===== config.mk =====
export PLATFORM = asap7
export DESIGN_NAME = rle_encoder_flat
export DESIGN_NICKNAME = d
export VERILOG_FILES = /design/src/rtl/rle_pkg.sv /design/src/rtl/rle_encoder_if.sv /design/src/rtl/rle_out_reg.sv /design/src/rtl/rle_encoder.sv /design/src/flat_wrapper.sv
export SDC_FILE = /design/constraint.sdc
export NUM_CORES = 1
export LEC_CHECK = 0
export BUFFER_PORTS_ARGS = -buffer_cell BUFx4_ASAP7_75t_R
export CAP_MARGIN = 20
export CORE_ASPECT_RATIO = 1.1
export CORE_MARGIN = 0.5
export CORE_UTILIZATION = 34
export CORNER = WC
export DETAILED_ROUTE_END_ITERATION = 7
export HOLD_SLACK_MARGIN = 10.0
export SETUP_SLACK_MARGIN = 2.0
export SYNTH_ARGS = -nofsm -noshare
export SYNTH_HDL_FRONTEND = slang
export SYNTH_SLANG_ARGS = --single-unit

===== constraint.sdc =====
# times in ps, capacitances in fF
create_clock -name clk -period 1080 [get_ports clk]
set_clock_uncertainty 15 [all_clocks]
set_input_delay 108 -clock clk [delete_from_list [all_inputs] [get_ports clk]]
set_output_delay 108 -clock clk [all_outputs]
set_load 1 [all_outputs]

===== src/rtl/rle_pkg.sv =====
// Shared definitions for the RLE encoder/decoder pair: FSM states, default widths, pair layout.
package rle_pkg;
  localparam int RLE_DATA_W  = 8;
  localparam int RLE_CNT_W   = 8;
  localparam int RLE_MAX_RUN = 255;

  typedef enum logic [2:0] {
    IDLE  = 3'd0,
    RUN   = 3'd1,
    FLUSH = 3'd2,
    DRAIN = 3'd3,
    DONE  = 3'd4
  } rle_state_t;

  typedef struct packed {
    logic [RLE_DATA_W-1:0] data;
    logic [RLE_CNT_W-1:0]  count;
  } rle_pair_t;

  function automatic logic [31:0] sat_inc32(input logic [31:0] value);
    if (value == 32'hFFFF_FFFF) begin
      return value;
    end else begin
      return value + 32'd1;
    end
  endfunction
endpackage


===== src/rtl/rle_encoder_if.sv =====
// Pixel-in / pair-out handshake bundle of the RLE encoder; master drives pixels, slave is the encoder.
interface rle_encoder_if
  import rle_pkg::*;
#(
  parameter int DATA_W = RLE_DATA_W,
  parameter int CNT_W  = RLE_CNT_W
);
  logic [DATA_W-1:0] pixel_in;
  logic              valid_in;
  logic              last_in;
  logic              ready_in;
  logic [DATA_W-1:0] data_out;
  logic [CNT_W-1:0]  count_out;
  logic              valid_out;
  logic              ready_out;

  modport master (
    output pixel_in, valid_in, last_in, ready_out,
    input  ready_in, data_out, count_out, valid_out
  );

  modport slave (
    input  pixel_in, valid_in, last_in, ready_out,
    output ready_in, data_out, count_out, valid_out
  );
endinterface


===== src/rtl/rle_out_reg.sv =====
// Single-entry valid/ready holding register for one (pixel, count) pair.
module rle_out_reg
  import rle_pkg::*;
#(
  parameter type PAIR_T = rle_pair_t
) (
  input  logic  clk,
  input  logic  rst,
  input  logic  load,
  input  PAIR_T load_pair,
  input  logic  ready_out,
  output logic  valid_out,
  output PAIR_T pair_out,
  output logic  free
);
  logic  valid_r;
  PAIR_T pair_r;

  // Load wins over drain; a taken pair drops valid but keeps its last value on the bus.
  always_ff @(posedge clk or negedge rst) begin
    if (!rst) begin
      valid_r <= 1'b0;
      pair_r  <= '0;
    end else if (load) begin
      valid_r <= 1'b1;
      pair_r  <= load_pair;
    end else if (valid_r && ready_out) begin
      valid_r <= 1'b0;
    end
  end

  assign valid_out = valid_r;
  assign pair_out  = pair_r;
  assign free      = !valid_r || ready_out;
endmodule


===== src/rtl/rle_encoder.sv =====
// Streaming run-length encoder: pixels in, (pixel, run count) pairs out, framed by start/last_in/done.
// Optional build macro RLE_ENCODER_STATS_EN adds pix_cnt/pair_cnt frame statistics outputs.
module rle_encoder
  import rle_pkg::*;
#(
  parameter int DATA_W  = RLE_DATA_W,
  parameter int CNT_W   = RLE_CNT_W,
  parameter int MAX_RUN = RLE_MAX_RUN
) (
  input  logic          clk,
  input  logic          rst,
  input  logic          start,
  rle_encoder_if.slave  bus,
  output logic          done
`ifdef RLE_ENCODER_STATS_EN
  ,
  output logic [31:0]   pix_cnt,
  output logic [31:0]   pair_cnt
`endif
);
  typedef struct packed {
    logic [DATA_W-1:0] data;
    logic [CNT_W-1:0]  count;
  } pair_t;

  rle_state_t        state_r, state_next_s;
  logic [DATA_W-1:0] cur_pix_r;
  logic [CNT_W-1:0]  cur_cnt_r;
  logic              done_r;

  logic  ready_in_s, accept_s, take_s;
  logic  run_open_s, run_match_s;
  logic  load_s, run_clear_s, run_new_s, run_inc_s;
  pair_t load_pair_s, out_pair_s;
  logic  out_valid_s, out_free_s;

  assign ready_in_s  = (state_r == RUN) && out_free_s;
  assign accept_s    = bus.valid_in && ready_in_s;
  assign take_s      = out_valid_s && bus.ready_out;
  assign run_open_s  = (cur_cnt_r != '0);
  assign run_match_s = (bus.pixel_in == cur_pix_r) && (cur_cnt_r < CNT_W'(MAX_RUN));

  // State register.
  always_ff @(posedge clk or negedge rst) begin
    if (!rst) begin
      state_r <= IDLE;
    end else begin
      state_r <= state_next_s;
    end
  end

  // Next-state logic.
  always_comb begin
    state_next_s = state_r;
    case (state_r)
      IDLE:    if (start) state_next_s = RUN;
               else       state_next_s = IDLE;
      RUN:     if (accept_s && bus.last_in) state_next_s = FLUSH;
               else                         state_next_s = RUN;
      FLUSH:   if (out_free_s) state_next_s = DRAIN;
               else            state_next_s = FLUSH;
      DRAIN:   if (take_s) state_next_s = DONE;
               else        state_next_s = DRAIN;
      DONE:    state_next_s = IDLE;
      default: state_next_s = IDLE;
    endcase
  end

  // Run control and pair loading; a closing pixel emits the old run and reopens with itself.
  always_comb begin
    load_s      = 1'b0;
    run_clear_s = 1'b0;
    run_new_s   = 1'b0;
    run_inc_s   = 1'b0;
    load_pair_s = '{data: cur_pix_r, count: cur_cnt_r};
    case (state_r)
      IDLE: run_clear_s = 1'b1;
      RUN: begin
        if (accept_s) begin
          if (run_open_s && run_match_s) begin
            run_inc_s = 1'b1;
          end else begin
            run_new_s = 1'b1;
            load_s    = run_open_s;
          end
        end else begin
          run_inc_s = 1'b0;
        end
      end
      FLUSH: begin
        if (out_free_s) begin
          load_s      = 1'b1;
          run_clear_s = 1'b1;
        end else begin
          load_s = 1'b0;
        end
      end
      default: run_clear_s = 1'b0;
    endcase
  end

  // Open-run registers.
  always_ff @(posedge clk or negedge rst) begin
    if (!rst) begin
      cur_pix_r <= '0;
      cur_cnt_r <= '0;
    end else if (run_clear_s) begin
      cur_cnt_r <= '0;
    end else if (run_new_s) begin
      cur_pix_r <= bus.pixel_in;
      cur_cnt_r <= CNT_W'(1);
    end else if (run_inc_s) begin
      cur_cnt_r <= cur_cnt_r + CNT_W'(1);
    end
  end

  // done is high exactly while the FSM sits in DONE.
  always_ff @(posedge clk or negedge rst) begin
    if (!rst) begin
      done_r <= 1'b0;
    end else begin
      done_r <= (state_next_s == DONE);
    end
  end

  rle_out_reg #(.PAIR_T(pair_t)) u_out_reg (
    .clk       (clk),
    .rst       (rst),
    .load      (load_s),
    .load_pair (load_pair_s),
    .ready_out (bus.ready_out),
    .valid_out (out_valid_s),
    .pair_out  (out_pair_s),
    .free      (out_free_s)
  );

  assign bus.ready_in  = ready_in_s;
  assign bus.valid_out = out_valid_s;
  assign bus.data_out  = out_pair_s.data;
  assign bus.count_out = out_pair_s.count;
  assign done          = done_r;

`ifdef RLE_ENCODER_STATS_EN
  logic [31:0] pix_cnt_r, pair_cnt_r;

  // Per-frame counters, cleared when a frame is armed.
  always_ff @(posedge clk or negedge rst) begin
    if (!rst) begin
      pix_cnt_r  <= 32'd0;
      pair_cnt_r <= 32'd0;
    end else if ((state_r == IDLE) && start) begin
      pix_cnt_r  <= 32'd0;
      pair_cnt_r <= 32'd0;
    end else begin
      if (accept_s) pix_cnt_r  <= sat_inc32(pix_cnt_r);
      if (take_s)   pair_cnt_r <= sat_inc32(pair_cnt_r);
    end
  end

  assign pix_cnt  = pix_cnt_r;
  assign pair_cnt = pair_cnt_r;
`endif
endmodule


===== src/flat_wrapper.sv =====
// flat-port wrapper written by rule: the top's interface ports become plain ports
module rle_encoder_flat import rle_pkg::*;
#(
  parameter int DATA_W  = RLE_DATA_W,
  parameter int CNT_W   = RLE_CNT_W,
  parameter int MAX_RUN = RLE_MAX_RUN
)
  (clk, rst, start, done, bus_pixel_in, bus_valid_in, bus_last_in, bus_ready_out, bus_ready_in, bus_data_out, bus_count_out, bus_valid_out);
  rle_encoder_if #(.DATA_W(DATA_W), .CNT_W(CNT_W)) bus_i ();
  input  logic clk;
  input  logic rst;
  input  logic start;
  output logic done;
  input wire logic [$bits(bus_i.pixel_in)-1:0] bus_pixel_in;
  input wire logic [$bits(bus_i.valid_in)-1:0] bus_valid_in;
  input wire logic [$bits(bus_i.last_in)-1:0] bus_last_in;
  input wire logic [$bits(bus_i.ready_out)-1:0] bus_ready_out;
  output wire logic [$bits(bus_i.ready_in)-1:0] bus_ready_in;
  output wire logic [$bits(bus_i.data_out)-1:0] bus_data_out;
  output wire logic [$bits(bus_i.count_out)-1:0] bus_count_out;
  output wire logic [$bits(bus_i.valid_out)-1:0] bus_valid_out;
  assign bus_i.pixel_in = bus_pixel_in;
  assign bus_i.valid_in = bus_valid_in;
  assign bus_i.last_in = bus_last_in;
  assign bus_i.ready_out = bus_ready_out;
  assign bus_ready_in = bus_i.ready_in;
  assign bus_data_out = bus_i.data_out;
  assign bus_count_out = bus_i.count_out;
  assign bus_valid_out = bus_i.valid_out;
  rle_encoder #(.DATA_W(DATA_W), .CNT_W(CNT_W), .MAX_RUN(MAX_RUN)) u_core (.clk(clk), .rst(rst), .start(start), .bus(bus_i), .done(done));
endmodule

==> summary.md, run 1 <==
| Metric | Value |
|---|---|
| Fmax | about 1.7 GHz |
| Final HPWL DP | between 400 and 500 µm |
| Share of cells above drive strength 1 | 0.333 |
| DRT antenna net count | 0 |
| Drt pass-1 iters | 4 |
| LEAKAGE | 0.336 µW |
| Vias in the first global route | 1946 |
| Die Ht | between 10 and 15 µm |
| WS Path Type | reg -> reg |
| Reg-to-Reg Start | u_core.cur_cnt_r[3]$_DFFE_PN0P_ |
| Count leader, synth | INVx1 |
| Final nets | ~290 |
| RSZ-0062 raised after global routing | false |
| Power Internal | just under 100 µW |
| Drt wl/cell | 1.53 µm |
| Root buf cell | BUFx2 |
| VDD IR max | approximately 750 µV |
| Critical path startpoint | u_core.cur_cnt_r[3]$_DFFE_PN0P_ |
| Primary FF master, synth | DFFASRHQNx1 |
| Ys async rst share | 1.00 |
| Clk buf depth | 2 |
| Max FO, Critical Path | 20 |
| Vias per cell | between 6 and 7 |
| Register bit total from synthesis | 36 |
| Post-synth top area cell | DFFASRHQNx1 |
| Worst path cell trace | OR4x1, OR3x1, AND3x2, OAI21x1, BUFx2, OR2x2 |
| List of most frequent post-synthesis cells | INVx1, DFFASRHQNx1, OA211x2, AOI21x1, OR3x1 |
| Final Hold Vio Count | 0 |
| CTS H-tree lvls | 2 |
| Worst Setup Start Kind | flip-flop |
| Pwr dens | 4140 nW/µm² |
| First-pass GRT wire length | ~870 µm |
| Number of instances in the placed design | about 340 |
| Initial Util | 0.354 |
| Comb power frac | 0.496 |
| Slowest-stage cell, CP | DFFASRHQNx1 |
| Row count | 35 |
| Area growth syn-to-layout | 22.5% |
| Num CTS Buffers | 5 |
| All-Layer GR Usage | 0.0648 |
| Post-route DRC | 0 |
| Max-slew violations | 0 |
| Finished Layout Cells | between 300 and 400 |
| Largest cells by area after synthesis | DFFASRHQNx1, OA211x2, AOI21x1 |
| Gpl congestion | between 0.5 and 0.6 |
| PortBufs | 32 |
| Slew HR | 0.492 |
| Yosys warnings | 1 |
| # IOs | 33 |
| Aggregate global routing overflow | 0 |
| Post-Route Setup TNS | 0 ps |
| Maximum capacitance violations | 0 |
| Seq/Total Area, Yosys | 0.464 |
| Setup violations, final | 0 |
| Die W | slightly below 10 µm |
| Required time of the critical path | between 1000 and 1500 ps |
| N_diodes | 0 |
| Mapped cell area | 29.4 µm² |
| Avg Cell Area, Syn | between 0.1 and 0.15 µm² |
| Hold_buf cts | 0 |
| Min Tclk post-route | a little under 600 ps |
| M4 routed WL | 32 µm |
| Core box area | about 83 µm² |
| Outcome | completed |
| Initial DRC count | 19 |
| Via count | around 2100 |
| Worst-skew pair later-pin latency | ~78 ps |
| Min-Delay Path Class | in -> async |
| CTS tree | done |
| Routed M2 length | 205 µm |
| Largest stage delay on the critical path | 130 ps |
| Clock transition at path regs | between 50 and 60 ps |
| Pin count of the biggest net entering global routing | 37 |
| Clock Power Share | 0.119 |
| Yosys cell types | 28 |
| Total Wirelength | 526 µm |
| Post-CTS Setup Inserts | 0 |
| DIE AREA | ~110 µm² |
| Switching part of the total | 0.350 |
| Cts repair resizes | 0 |
| Post-Synthesis Cells | between 200 and 250 |
| Detail Route M3 WL | approximately 270 µm |
| Tightest Pin Transition | 163 ps |
| Sequential power share | 0.385 |
| Final clock period utilization by the worst path | 0.536 |
| # clock sinks | 36 |
| Share of the synthesized area in the top cell type | 0.464 |
| Crit end category | flip-flop |
| Arrival time worst endpoint | 615 ps |
| Net switching power | between 50 and 60 µW |
final timing paths:
check                                                       endpoint  slack [ps]  depth (start not counted)
setup / recovery              u_core.u_out_reg.valid_out$_DFFE_PN0P_         501                          6
hold / removal                       u_core.cur_cnt_r[5]$_DFFE_PN0P_          30                          1
setup reg to reg              u_core.u_out_reg.valid_out$_DFFE_PN0P_         501                          6
hold reg to reg            u_core.u_out_reg.pair_out[12]$_DFFE_PN0P_          70                          1
max in group asynchronous   u_core.u_out_reg.pair_out[7]$_DFFE_PN0P_         977                          1
min in group clk                         u_core.state_r[1]$_DFF_PN0_          51                          2
worst max-delay path: cells and delay by family (launching register included):
kind	cells	cell delay [ps]
AO/OA/AOI/OAI	1	61
buffers and inverters	1	86
flip-flops	1	130
AND/OR/NAND/NOR	4	255
routing by layer:
metal | up-vias | part of all wire | global-route usage
M7 | - | 0 | 0
M3 | 94 | 0.52 | 0.130
M4 | 27 | 0.061 | 0.0199
M1 | 800 | - | -
M2 | 1169 | 0.39 | 0.143
M6 | 0 | 0 | 0
M5 | 0 | 0.030 | 0.0235
power groups by stage:
stage,sequential [µW],combinational [µW],clock (µW)
floorplan,55.9,57.7,0
global placement,58.6,74.1,0
detailed placement,58.7,74.4,0
CTS,57.6,74.5,18.3
global route,58.7,78.2,19.3
finish,57.5,74.0,17.8
layout by cell type, fill, tap and decap left out, types with 6 or more instances in the layout:
master | netlist | layout
INVx1 | 39 | 39
TIEHIx1 | 1 | 36
BUFx2 | 5 | 7
BUFx4 | 0 | 32
OR3x1 | 15 | 15
AND3x1 | 8 | 8
OA21x2 | 13 | 13
AND4x1 | 6 | 6
AOI21x1 | 16 | 16
AO21x1 | 7 | 7
XOR2x2 | 8 | 8
OA211x2 | 17 | 17
DFFASRHQNx1 | 36 | 36
per-stage QoR:
step | hold WS [ps] | setup slack (ps) | area (µm²) | power, µW | utilization
finish | 30.3 | 501 | 36.1 | 149 | 0.433
detailed placement | 81.3 | 502 | 35.3 | 133 | 0.425
floorplan | 64.8 | 620 | 31.0 | 114 | -
CTS | 27.0 | 505 | 36.1 | 151 | 0.433
global route | 26.7 | 480 | 36.1 | 156 | 0.433
global placement | 81.6 | 508 | 35.3 | 133 | 0.425
area by class of cell:
cell class / count / area [µm²]
Tap cell: 70 / 2.04
Clock inverter: 1 / 0.0729
Clock buffer: 7 / 0.642
Inverter: 39 / 1.71
Sequential cell: 36 / 13.6
Timing Repair Buffer: 33 / 3.34
Fill cell: 459 / 47.1
Multi-Input combinational cell: 121 / 13.0
Tie cell: 36 / 1.57
registers in the layout (all words and copies together), names as in the netlist:
name and flops:
u_core.cur_pix_r 8, u_core.u_out_reg.valid_out 1, u_core.u_out_reg.pair_out 16, u_core.done 1, u_core.state_r 2, u_core.cur_cnt_r 8
kinds of logic (layout without fill, tap and decap cells):
| family | Yosys count | in the layout | synth area share |
|---|---|---|---|
| simple gates | 52 | 52 | 0.165 |
| other cells | 1 | 36 | 0.00149 |
| buf+inv | 48 | 80 | 0.0921 |
| xor+xnor | 11 | 11 | 0.0599 |
| compound gates | 58 | 58 | 0.217 |
| flops | 36 | 36 | 0.464 |
(Power assumes the default switching activity.)
==> inputs of run 2 (changes only) <==
--- a/config.mk
+++ b/config.mk
@@ -5,6 +5,7 @@
 export SDC_FILE = /design/constraint.sdc
 export NUM_CORES = 1
 export LEC_CHECK = 0
+export ABC_AREA = 1
 export BUFFER_PORTS_ARGS = -buffer_cell BUFx4_ASAP7_75t_R
 export CAP_MARGIN = 20
 export CORE_ASPECT_RATIO = 1.1
==> constraint.sdc (replaced) <==
# times in ps, capacitances in fF
create_clock -name clk -period 490 [get_ports clk]
set_clock_uncertainty 15 [all_clocks]
set_input_delay 49 -clock clk [delete_from_list [all_inputs] [get_ports clk]]
set_output_delay 49 -clock clk [all_outputs]
set_load 1 [all_outputs]
==> summary.md, run 2 <==
| Metric | Value |
|---|---|
| Comb power frac | 0.566 (+0.070) |
| Crit end category | flip-flop |
| Avg Cell Area, Syn | 0.143 µm² (+0.13%) |
| Setup violations, final | 0 (unchanged) |
| Net switching power | 159 µW (+200%) |
| Required time of the critical path | 532 ps (-584 ps) |
| DIE AREA | 120 µm² (+13%) |
| RR Endpoint | u_core.cur_pix_r[6]$_DFFE_PN0P_ |
| Core box area | 97.0 µm² (+17%) |
| Largest stage delay on the critical path | 125 ps (-5 ps) |
| Drt pass-1 iters | 2 (-2) |
| Cell mode on critical path | NOR2x1 |
| Worst path top cell family by delay | simple AND/OR/NAND/NOR gates |
| Row count | 38 (+8.6%) |
| Area growth syn-to-layout | 25.6% |
| PortBufs | 32 (unchanged) |
| Aggregate global routing overflow | 0 (unchanged) |
| Worst reg2reg path depth | 8 (+2) |
| VDD IR max | 2190 µV (+190%) |
| Fmax | 2.22 GHz (+29%) |
| List of most frequent post-synthesis cells | INVx1, NOR2x1, OAI21x1, DFFASRHQNx1, NAND2x1 |
| Levels on crit path | 8 (+2) |
| Multi-input logic area | 17.1 µm² (+31%) |
| Share of cells above drive strength 1 | 0.301 (-0.0324) |
| Clock transition at path regs | 62 ps (+11 ps) |
| Fill cells | 508 (+11%) |
| Num CTS Buffers | 5 (unchanged) |
| Pwr dens | 8600 nW/µm² (+110%) |
| # IOs | 33 (unchanged) |
| Drt wl/cell | 1.48 µm (-3.4%) |
| Via count | 2225 (+6.5%) |
| Share of the synthesized area in the top cell type | 0.404 (-0.0595) |
| Final clock period utilization by the worst path | 0.919 (+0.383) |
| Post-Route Setup TNS | 0 ps (unchanged) |
| Most frequent cells in the layout | INVx1, NOR2x1, OAI21x1 |
| Pin count of the biggest net entering global routing | 37 (unchanged) |
| Post-route DRC | 0 (unchanged) |
| Post-synth top area cell | DFFASRHQNx1 |
| Max-slew violations | 0 (unchanged) |
| Worst-skew pair later-pin latency | 82 ps (+4 ps) |
| Slowest-stage cell, CP | DFFASRHQNx1 |
| Final HPWL DP | 443 µm (+10%) |
| Sequential power share | 0.320 (-0.065) |
| Min Tclk post-route | 450 ps (-129 ps) |
| DP Worst Slack | 16.5 ps (-486 ps) |
| Root buf cell | BUFx2 |
| Arrival time worst endpoint | 492 ps (-123 ps) |
| Min-Delay Path Class | in -> reg |
| Clock Power Share | 0.114 (-0.005) |
| Yosys warnings | 1 (unchanged) |
| RSZ-0062 raised after global routing | false |
| Reg2reg setup slack | 40 ps (-461 ps) |
| Worst Setup Start Kind | flip-flop |
| Slew HR | 0.541 (+0.0492) |
| Maximum capacitance violations | 0 (unchanged) |
| Critical path startpoint | u_core.cur_cnt_r[0]$_DFFE_PN0P_ |
| CP endpoint | u_core.cur_pix_r[6]$_DFFE_PN0P_ |
| Finished Layout Cells | 405 (+18%) |
| Post-Synthesis Cells | 236 (+15%) |
| Vias per cell | 5.49 (-9.8%) |
| Largest cells by area after synthesis | DFFASRHQNx1, OAI21x1, NOR2x1 |
| Switching part of the total | 0.436 (+0.0867) |
| Initial Util | 0.348 (-0.00563) |
| Ys async rst share | 1.00 (unchanged) |
| CTS tree | done |
| All-Layer GR Usage | 0.0660 (+0.00119) |
| Outcome | completed |
| N_diodes | 0 (unchanged) |
| Final nets | 342 (+20%) |
| Die W | 10.5 µm (+6.4%) |
| Initial DRC count | 38 (+19) |
| Max reg flops | 16 (unchanged) |
| Power Internal | 205 µW (+110%) |
| Total Wirelength | 600 µm (+14%) |
| DRT antenna net count | 0 (unchanged) |
| Mapped cell area | 33.8 µm² (+15%) |
| Worst path cell trace | NOR2x1, AND2x4, NAND3x2, NAND3x1, OAI21x1, BUFx3, NOR2x1, NOR2x1 |
| Reg-to-Reg Start | u_core.cur_cnt_r[0]$_DFFE_PN0P_ |
| Die Ht | 11.5 µm (+6.4%) |
| Most common cell after layout, fill and taps aside | INVx1 |
| LEAKAGE | 0.425 µW (+26%) |
| Clk buf depth | 2 (unchanged) |
| Gpl congestion | 0.516 (-2.7%) |
| First-pass GRT wire length | 1.02 mm (+18%) |
| Final Hold Vio Count | 0 (unchanged) |
| WS Path Type | reg -> reg |
| FF+latch area | 13.6 µm² (unchanged) |
| Util after Layout | 0.437 (+0.00396) |
| Max FO, Critical Path | 8 (-60%) |
| Setup ws final | 39.7 ps (-461 ps) |
| CTS H-tree lvls | 2 (unchanged) |
| Vias in the first global route | 2176 (+12%) |
| Hold_sp | bus_pixel_in[3] |
| Primary FF master, synth | DFFASRHQNx1 |
| Fin area | 42.4 µm² (+18%) |
| Placed Area | 40.1 µm² (+13%) |
| Tightest Pin Transition | 147 ps (-15.8 ps) |
| Yosys cell types | 30 (+7.1%) |
| Critical path buffers and inverters | 1 (unchanged) |
| # clock sinks | 36 (unchanged) |
| Register bit total from synthesis | 36 (unchanged) |
| Count leader, synth | INVx1 |
| Number of instances in the placed design | 377 (+13%) |
| Seq/Total Area, Yosys | 0.404 (-0.0595) |
-- run 2: how the worst min path moves through the flow --
stage	end	depth (start not counted)
6_report	u_core.cur_pix_r[3]$_DFFE_PN0P_	4
5_1_grt	u_core.cur_pix_r[6]$_DFFE_PN0P_	4
4_1_cts	u_core.cur_pix_r[3]$_DFFE_PN0P_	4
3_5_place_dp	u_core.u_out_reg.pair_out[6]$_DFFE_PN0P_	1
3_3_place_gp	u_core.u_out_reg.pair_out[1]$_DFFE_PN0P_	1
2_1_floorplan	u_core.cur_cnt_r[0]$_DFFE_PN0P_	0
-- run 2: cells by family after synthesis --
group	Yosys count	share of synthesized area
flops	36	0.404
xor+xnor	20	0.0954
other cells	1	0.00130
simple gates	77	0.234
compound gates	52	0.175
buf+inv	50	0.0894
-- run 2: worst register-to-register path, stage by stage, from the launching register on --
cell and delay (ps):
DFFASRHQNx1 125, NOR2x1 38, AND2x4 41, NAND3x2 30, NAND3x1 27, OAI21x1 45, BUFx3 60, NOR2x1 28
NOR2x1 19
-- run 2: layout make-up --
cell class / instances / share of cell area
multi-input combinational: 149 / 0.402
sequential: 36 / 0.322
timing repair buffer: 57 / 0.124
tap: 76 / 0.0523
inverter: 43 / 0.0450
tie: 36 / 0.0371
clock buffer: 6 / 0.0134
clock inverter: 2 / 0.00378
-- run 2: power groups by stage --
stage	registers, µW	logic, µW	clock network (µW)
finish	117	207	41.5
CTS	117	207	42.7
floorplan	116	174	0
detailed placement	119	205	0
global route	119	218	44.3
global placement	119	204	0
-- run 2: metal layers --
layer  up-vias  part of all wire  global-route usage  routed length (µm)
M3          85              0.54               0.143                 323
M2        1251              0.39               0.144                 232
M6           0                 0                   0                   0
M1         871                 -                   -                   -
M5           0             0.017              0.0137                  10
M4          18             0.055              0.0182                  33
M7           -                 0                   0                   0
-- run 2: stage by stage --
step,hold WS [ps],power (µW)
3_5_place_dp,67.8,324
2_1_floorplan,5.75,290
3_3_place_gp,67.4,323
6_report,13.7,365
5_1_grt,10.1,382
4_1_cts,10.3,367
-- run 2: timing repair --
item                                   CTS  global route
setup endpoints to repair                0            16
endpoints found under the hold margin   46             1
hold buffers                            18             1
setup buffers                            0             1
